===== src/rtl/risc_boot_sequencer.sv =====
// Boot/program-load controller for one Risc core: streams a program into code memory,
// pulses boot, then runs the core under a cycle watchdog and latches its result.
module risc_boot_sequencer #(
   parameter int DATA_W     = 32,
   parameter int ADDR_W     = 8,
   parameter int MAX_CYCLES = 1000,
   parameter int CNT_W      = 16
) (
   input  logic              clock,
   input  logic              reset,
   input  logic              io_start,
   input  logic              io_abort,
   input  logic [ADDR_W:0]   io_progLen,
   input  logic              io_srcValid,
   output logic              io_srcReady,
   input  logic [DATA_W-1:0] io_srcData,
   output logic              io_riscBoot,
   output logic              io_riscIsWr,
   output logic [ADDR_W-1:0] io_riscWrAddr,
   output logic [DATA_W-1:0] io_riscWrData,
   input  logic [DATA_W-1:0] io_riscOut,
   input  logic              io_riscValid,
   output logic              io_busy,
   output logic              io_done,
   output logic              io_timeout,
   output logic [DATA_W-1:0] io_result,
   output logic [CNT_W-1:0]  io_cycles
);

   // state   | meaning
   // IDLE    | waiting for start, Risc held in boot
   // LOAD    | accepting program words, one write per handshake
   // BOOT    | single cycle with boot high to reset the Risc PC
   // RUN     | Risc executing, watchdog counting
   // DONE    | result captured, held until next start/abort
   // TIMEOUT | watchdog expired, held until next start/abort
   typedef enum logic [2:0] {
      S_IDLE, S_LOAD, S_BOOT, S_RUN, S_DONE, S_TIMEOUT
   } state_t;

   localparam int LEN_W = ADDR_W + 1;
   localparam logic [LEN_W-1:0] LEN_MAX  = LEN_W'(2 ** ADDR_W);
   localparam logic [CNT_W-1:0] CNT_LAST = CNT_W'(MAX_CYCLES - 1);
   localparam logic [CNT_W-1:0] CNT_MAX  = CNT_W'(MAX_CYCLES);

   state_t              state_q, state_d;
   logic [ADDR_W-1:0]   addr_q, addr_d;
   logic [LEN_W-1:0]    len_q, len_d;
   logic [CNT_W-1:0]    cnt_q, cnt_d;
   logic [DATA_W-1:0]   result_q, result_d;
   logic [CNT_W-1:0]    cycles_q, cycles_d;
   logic                done_q, done_d;
   logic                timeout_q, timeout_d;

   always_comb begin
      state_d   = state_q;
      addr_d    = addr_q;
      len_d     = len_q;
      cnt_d     = cnt_q;
      result_d  = result_q;
      cycles_d  = cycles_q;
      done_d    = done_q;
      timeout_d = timeout_q;
      if (io_abort) begin
         state_d   = S_IDLE;
         addr_d    = '0;
         cnt_d     = '0;
         done_d    = 1'b0;
         timeout_d = 1'b0;
      end else begin
         case (state_q)
            S_IDLE, S_DONE, S_TIMEOUT: begin
               if (io_start) begin
                  len_d     = (io_progLen > LEN_MAX) ? LEN_MAX : io_progLen;
                  addr_d    = '0;
                  cnt_d     = '0;
                  done_d    = 1'b0;
                  timeout_d = 1'b0;
                  state_d   = (io_progLen == '0) ? S_BOOT : S_LOAD;
               end
            end
            S_LOAD: begin
               if (io_srcValid) begin
                  addr_d = addr_q + ADDR_W'(1);
                  if ({1'b0, addr_q} == len_q - LEN_W'(1)) state_d = S_BOOT;
               end
            end
            S_BOOT: begin
               cnt_d   = '0;
               state_d = S_RUN;
            end
            S_RUN: begin
               // a valid in the expiry cycle still counts as a completed run
               if (io_riscValid) begin
                  result_d = io_riscOut;
                  cycles_d = cnt_q + CNT_W'(1);
                  done_d   = 1'b1;
                  state_d  = S_DONE;
               end else begin
                  cnt_d = cnt_q + CNT_W'(1);
                  if (cnt_q == CNT_LAST) begin
                     cycles_d  = CNT_MAX;
                     timeout_d = 1'b1;
                     state_d   = S_TIMEOUT;
                  end
               end
            end
            default: state_d = S_IDLE;
         endcase
      end
   end

   always_ff @(posedge clock) begin
      if (reset) begin
         state_q   <= S_IDLE;
         addr_q    <= '0;
         len_q     <= '0;
         cnt_q     <= '0;
         result_q  <= '0;
         cycles_q  <= '0;
         done_q    <= 1'b0;
         timeout_q <= 1'b0;
      end else begin
         state_q   <= state_d;
         addr_q    <= addr_d;
         len_q     <= len_d;
         cnt_q     <= cnt_d;
         result_q  <= result_d;
         cycles_q  <= cycles_d;
         done_q    <= done_d;
         timeout_q <= timeout_d;
      end
   end

   assign io_srcReady   = (state_q == S_LOAD);
   assign io_riscIsWr   = (state_q == S_LOAD) && io_srcValid;
   assign io_riscWrAddr = addr_q;
   assign io_riscWrData = io_srcData;
   assign io_riscBoot   = (state_q != S_RUN);
   assign io_busy       = (state_q == S_LOAD) || (state_q == S_BOOT) || (state_q == S_RUN);
   assign io_done       = done_q;
   assign io_timeout    = timeout_q;
   assign io_result     = result_q;
   assign io_cycles     = cycles_q;

endmodule


===== config.mk =====
export PLATFORM = ihp-sg13g2
export DESIGN_NAME = risc_boot_sequencer
export DESIGN_NICKNAME = d
export VERILOG_FILES = /design/src/rtl/risc_boot_sequencer.sv
export SDC_FILE = /design/constraint.sdc
export NUM_CORES = 1
export LEC_CHECK = 0
export ABC_AREA = 1
export BUFFER_PORTS_ARGS = -buffer_cell sg13g2_buf_4
export CORE_ASPECT_RATIO = 1.5
export CORE_MARGIN = 20
export CORE_UTILIZATION = 46
export CTS_CLUSTER_DIAMETER = 200
export DETAILED_ROUTE_END_ITERATION = 10
export PLACE_DENSITY_LB_ADDON = 0.05
export SLEW_MARGIN = 15
export SYNTH_ARGS = -nofsm -noshare
export SYNTH_HDL_FRONTEND = slang
export SYNTH_SLANG_ARGS = --single-unit

===== constraint.sdc =====
create_clock -name clock -period 1.4 [get_ports clock]
set_clock_uncertainty 0.15 [all_clocks]
set_input_delay 0.21 -clock clock [delete_from_list [all_inputs] [get_ports clock]]
set_output_delay 0.21 -clock clock [all_outputs]
set_load 0.01 [all_outputs]

==> flow_summary_export.csv <==
group,metric,value,unit
setup_path,arrival,1.59,ns
placement,number_of_input_and_output_port_buffers_inserted,108,
synthesis,synthesis.area_per_instance,14.82,µm²
finish,num-nets-final,924,
min_path,min_path_type,"in2reg",
sta,final.period_utilization,1.116,
route,wire_per_inst,22.81,µm
flow_run,max_capacitance_violation_count,0,
die,initial_utilization,0.4782,
finish,final_instance_count_excl_fillers,853,
die,io-pin-count,173,
power_and_ir_drop,power.density_cell_area,510.0,mW/mm²
setup_path,critPathLaunch,"len_q[1]$_SDFFE_PP0P_",
min_path,hp-start,"io_abort",
cts,clkLatencyLatePin,0.30,ns
finish,final_core_utilization,0.7525,
synthesis,synth.yosys.seq_area_share,0.5335,
finish,layout_common_cells,"sg13g2_buf_4 (112), sg13g2_tiehi (86), sg13g2_dfrbpq_1 (82), sg13g2_buf_1 (82), sg13g2_inv_1 (80)",
sta,post-route-min-period,1.562,ns
cts,cts_tree,"built",
die,die_w,147.0,µm
synthesis,synth_largest_type_area_fraction,0.5335,
placement,hpwl_reported_at_the_end_of_detailed_placement,14700,µm
cts,cts.path.max_buffers,2,
finish,commonest_non_fill_non_tap_cell_in_the_layout,"sg13g2_buf_4",
setup_path,crit_fanout,4,
status,failing_checks,"max-fanout violations, negative setup slack",
synthesis,postSynthRegisterBits,86,
global_route,grt_remaining_overflow,0,
finish,p_r_area_growth_vs_syn,57.34,%
setup_path,critPathCaptureType,"flip-flop",
die,core_footprint,0.01651,mm²
sta,setup_viol,21,
cts,ctsHtreeMaxLevel,4,
synthesis,synthCells,533,
cts,cts_root_buffer,"sg13g2_buf_8",
global_route,number_of_antenna_violations_at_the_first_check_in_global_routing,0,
route,postRouteAntennaNets,0,
global_route,first_global_vias,4292,
global_route,grt_max_degree,17,
synthesis,synth_area,0.007898,mm²
sta,pins_over_their_fanout_limit,1,
placement,place_congestion,0.5344,
sta,final_critical_path_setup_slack,-0.1623,ns
setup_path,critical_path.reg2reg.startpoint,"len_q[1]$_SDFFE_PP0P_",
placement,numPlacedInstances,752,
die,rows,41,
synthesis,synthDistinctLibCells,26,
synthesis,synth_area_leaders,"sg13g2_dfrbpq_1 (53%), sg13g2_a21oi_1 (7.0%), sg13g2_nand2_1 (6.3%)",
die,chipHeight,200.5,µm
setup_path,worstSetupPathType,"reg2reg",
setup_path,timing.critical_path.from_type,"flip-flop",
route,drt_first_iter_violations,238,
global_route,total_routing_usage_reported_by_global_routing,0.08875,
route,drt_pre_antenna_iters,4,
global_route,grt_first_pass_wirelength,29030,µm
power_and_ir_drop,vdd.ir_drop.worst,11.12,mV
sta,unrepaired_setup_endpoints_after_global_routing,"true",
synthesis,synth_largest_area_cell,"sg13g2_dfrbpq_1",
status,outcome,"finished, violations left",
route,route.detailed.drc,0,
sta,max_freq,0.6401,GHz
route,detailroute.via_count,4391,
synthesis,yosys_warnings,1,
route,detail_route.wirelength,19460,µm
power_and_ir_drop,p_leak,359.1,nW
sta,worstMarginPinSlew,0.2948,ns
finish,layout-drive-gt1-share,0.2567,
sta,report.final.hold_viol_count,0,
die,dieArea,0.02947,mm²
sta,setup_tns,-1.063,ns
sta,slew-limit-headroom,0.8824,
setup_path,worstPathRequired,1.43,ns
cts,cts-buffers-inserted,17,
route,avgViaCountPerCell,5.148,
cts,clkTransAtPathRegs,0.03,ns
finish,n_antenna_cell,0,
cts,cts_num_sinks,86,
die,n_tap_cell,0,
sta,finalMaxSlewViolations,0,
[report_power, final]
| part | total, mW | switching, mW | internal [mW] |
|---|---|---|---|
| sequential | 3.37 | 0.0126 | 3.36 |
| combinational | 0.453 | 0.217 | 0.236 |
| clock | 2.51 | 0.784 | 1.73 |
| total | 6.34 | 1.01 | 5.32 |
[logic make-up (layout without fill, tap and decap cells)]
| kind of cell | Yosys count | in the layout | share of synthesized area |
|---|---|---|---|
| and+or+nand+nor | 172 | 172 | 0.1762 |
| buffers and inverters | 130 | 365 | 0.1075 |
| AOI/OAI and AO/OA | 128 | 128 | 0.1525 |
| DFF | 86 | 86 | 0.5335 |
| xor gates and xnor gates | 16 | 16 | 0.02941 |
| other | 1 | 86 | 0.0009190 |
[Yosys cell counts]
cell and instances:
sg13g2_nor2b_2 1, sg13g2_a22oi_1 15, sg13g2_nand4_1 1, sg13g2_buf_1 50, sg13g2_nor2_1 45, sg13g2_nand3_1 18
sg13g2_and2_1 3, sg13g2_dfrbpq_1 86, sg13g2_tiehi 1, sg13g2_inv_1 75, sg13g2_nand2b_1 3, sg13g2_xor2_1 3
sg13g2_inv_4 1, sg13g2_nand2_1 69, sg13g2_buf_8 1, sg13g2_nor4_1 2, sg13g2_a221oi_1 3, sg13g2_a21oi_1 61
sg13g2_buf_4 3, sg13g2_nor3_2 3, sg13g2_nor2b_1 9, sg13g2_nand2_2 2, sg13g2_nor3_1 14, sg13g2_nor2_2 2
sg13g2_o21ai_1 49, sg13g2_xnor2_1 13
[registers in the layout, indices dropped and copies added (netlist names)]
name	cells
state_q	3
io_timeout	1
io_cycles	16
io_result	32
cnt_q	16
len_q	9
io_riscWrAddr	8
io_done	1
[what timing repair did]
item | 4_1_cts | 5_1_grt
hold buffers | 40 | 1
setup buffers | 14 | 23
resized for setup | 14 | 49
endpoints found under the setup margin | 62 | 57
hold endpoints to repair | 40 | 1
pin swaps | 21 | 37
[critical path, stage by stage (launching register included)]
cell	delay, ns
sg13g2_dfrbpq_2	0.19
sg13g2_nor2_2	0.07
sg13g2_buf_1	0.08
sg13g2_buf_1	0.06
sg13g2_buf_1	0.08
sg13g2_nand2_1	0.05
sg13g2_nand2_1	0.04
sg13g2_nand2_1	0.06
sg13g2_xnor2_1	0.10
sg13g2_nor2_1	0.09
sg13g2_nand3_1	0.11
sg13g2_nor2_2	0.08
sg13g2_nand2_2	0.09
sg13g2_nand2_2	0.06
sg13g2_nand2_1	0.06
sg13g2_nor2b_1	0.08
[per-layer routing]
metal	track usage	routed length (µm)
Metal3	0.1193	7438
Metal2	0.2471	11080
Metal5	0	0
Metal4	0.006352	940
[path summary, 6_finish.rpt]
check | endpoint | slack, ns | depth (start not counted)
hold reg to reg | io_result[21]$_SDFFE_PP0P_ | 0.14 | 2
setup / recovery | state_q[1]$_SDFFE_PP0P_ | -0.16 | 15
setup reg to reg | state_q[1]$_SDFFE_PP0P_ | -0.16 | 15
hold / removal | cnt_q[0]$_SDFFE_PP0P_ | 0.04 | 4
[area by class of cell]
cell class                 count  area (µm²)
clock buffer                  17       749.3
fill                         734        4088
multi-input combinational    316        3023
tie                           86       624.2
timing repair buffer         262        3324
clock inverter                10       54.43
sequential                    86        4220
inverter                      76       431.8
[per-stage QoR]
step                      total power [mW]  setup WS (ns)  cell area, µm²  hold WS (ns)
after floorplan                      3.598        -0.1360            8555        0.1391
after detailed placement             3.747        -0.1216           10440        0.1310
after global routing                 6.522        -0.2891           12430      0.003412
after global placement               3.739       -0.03458           10440        0.1268
after CTS                            6.354        -0.1218           12040       0.01736
final                                6.338        -0.1623           12430       0.03837
(Power assumes the default switching activity.)
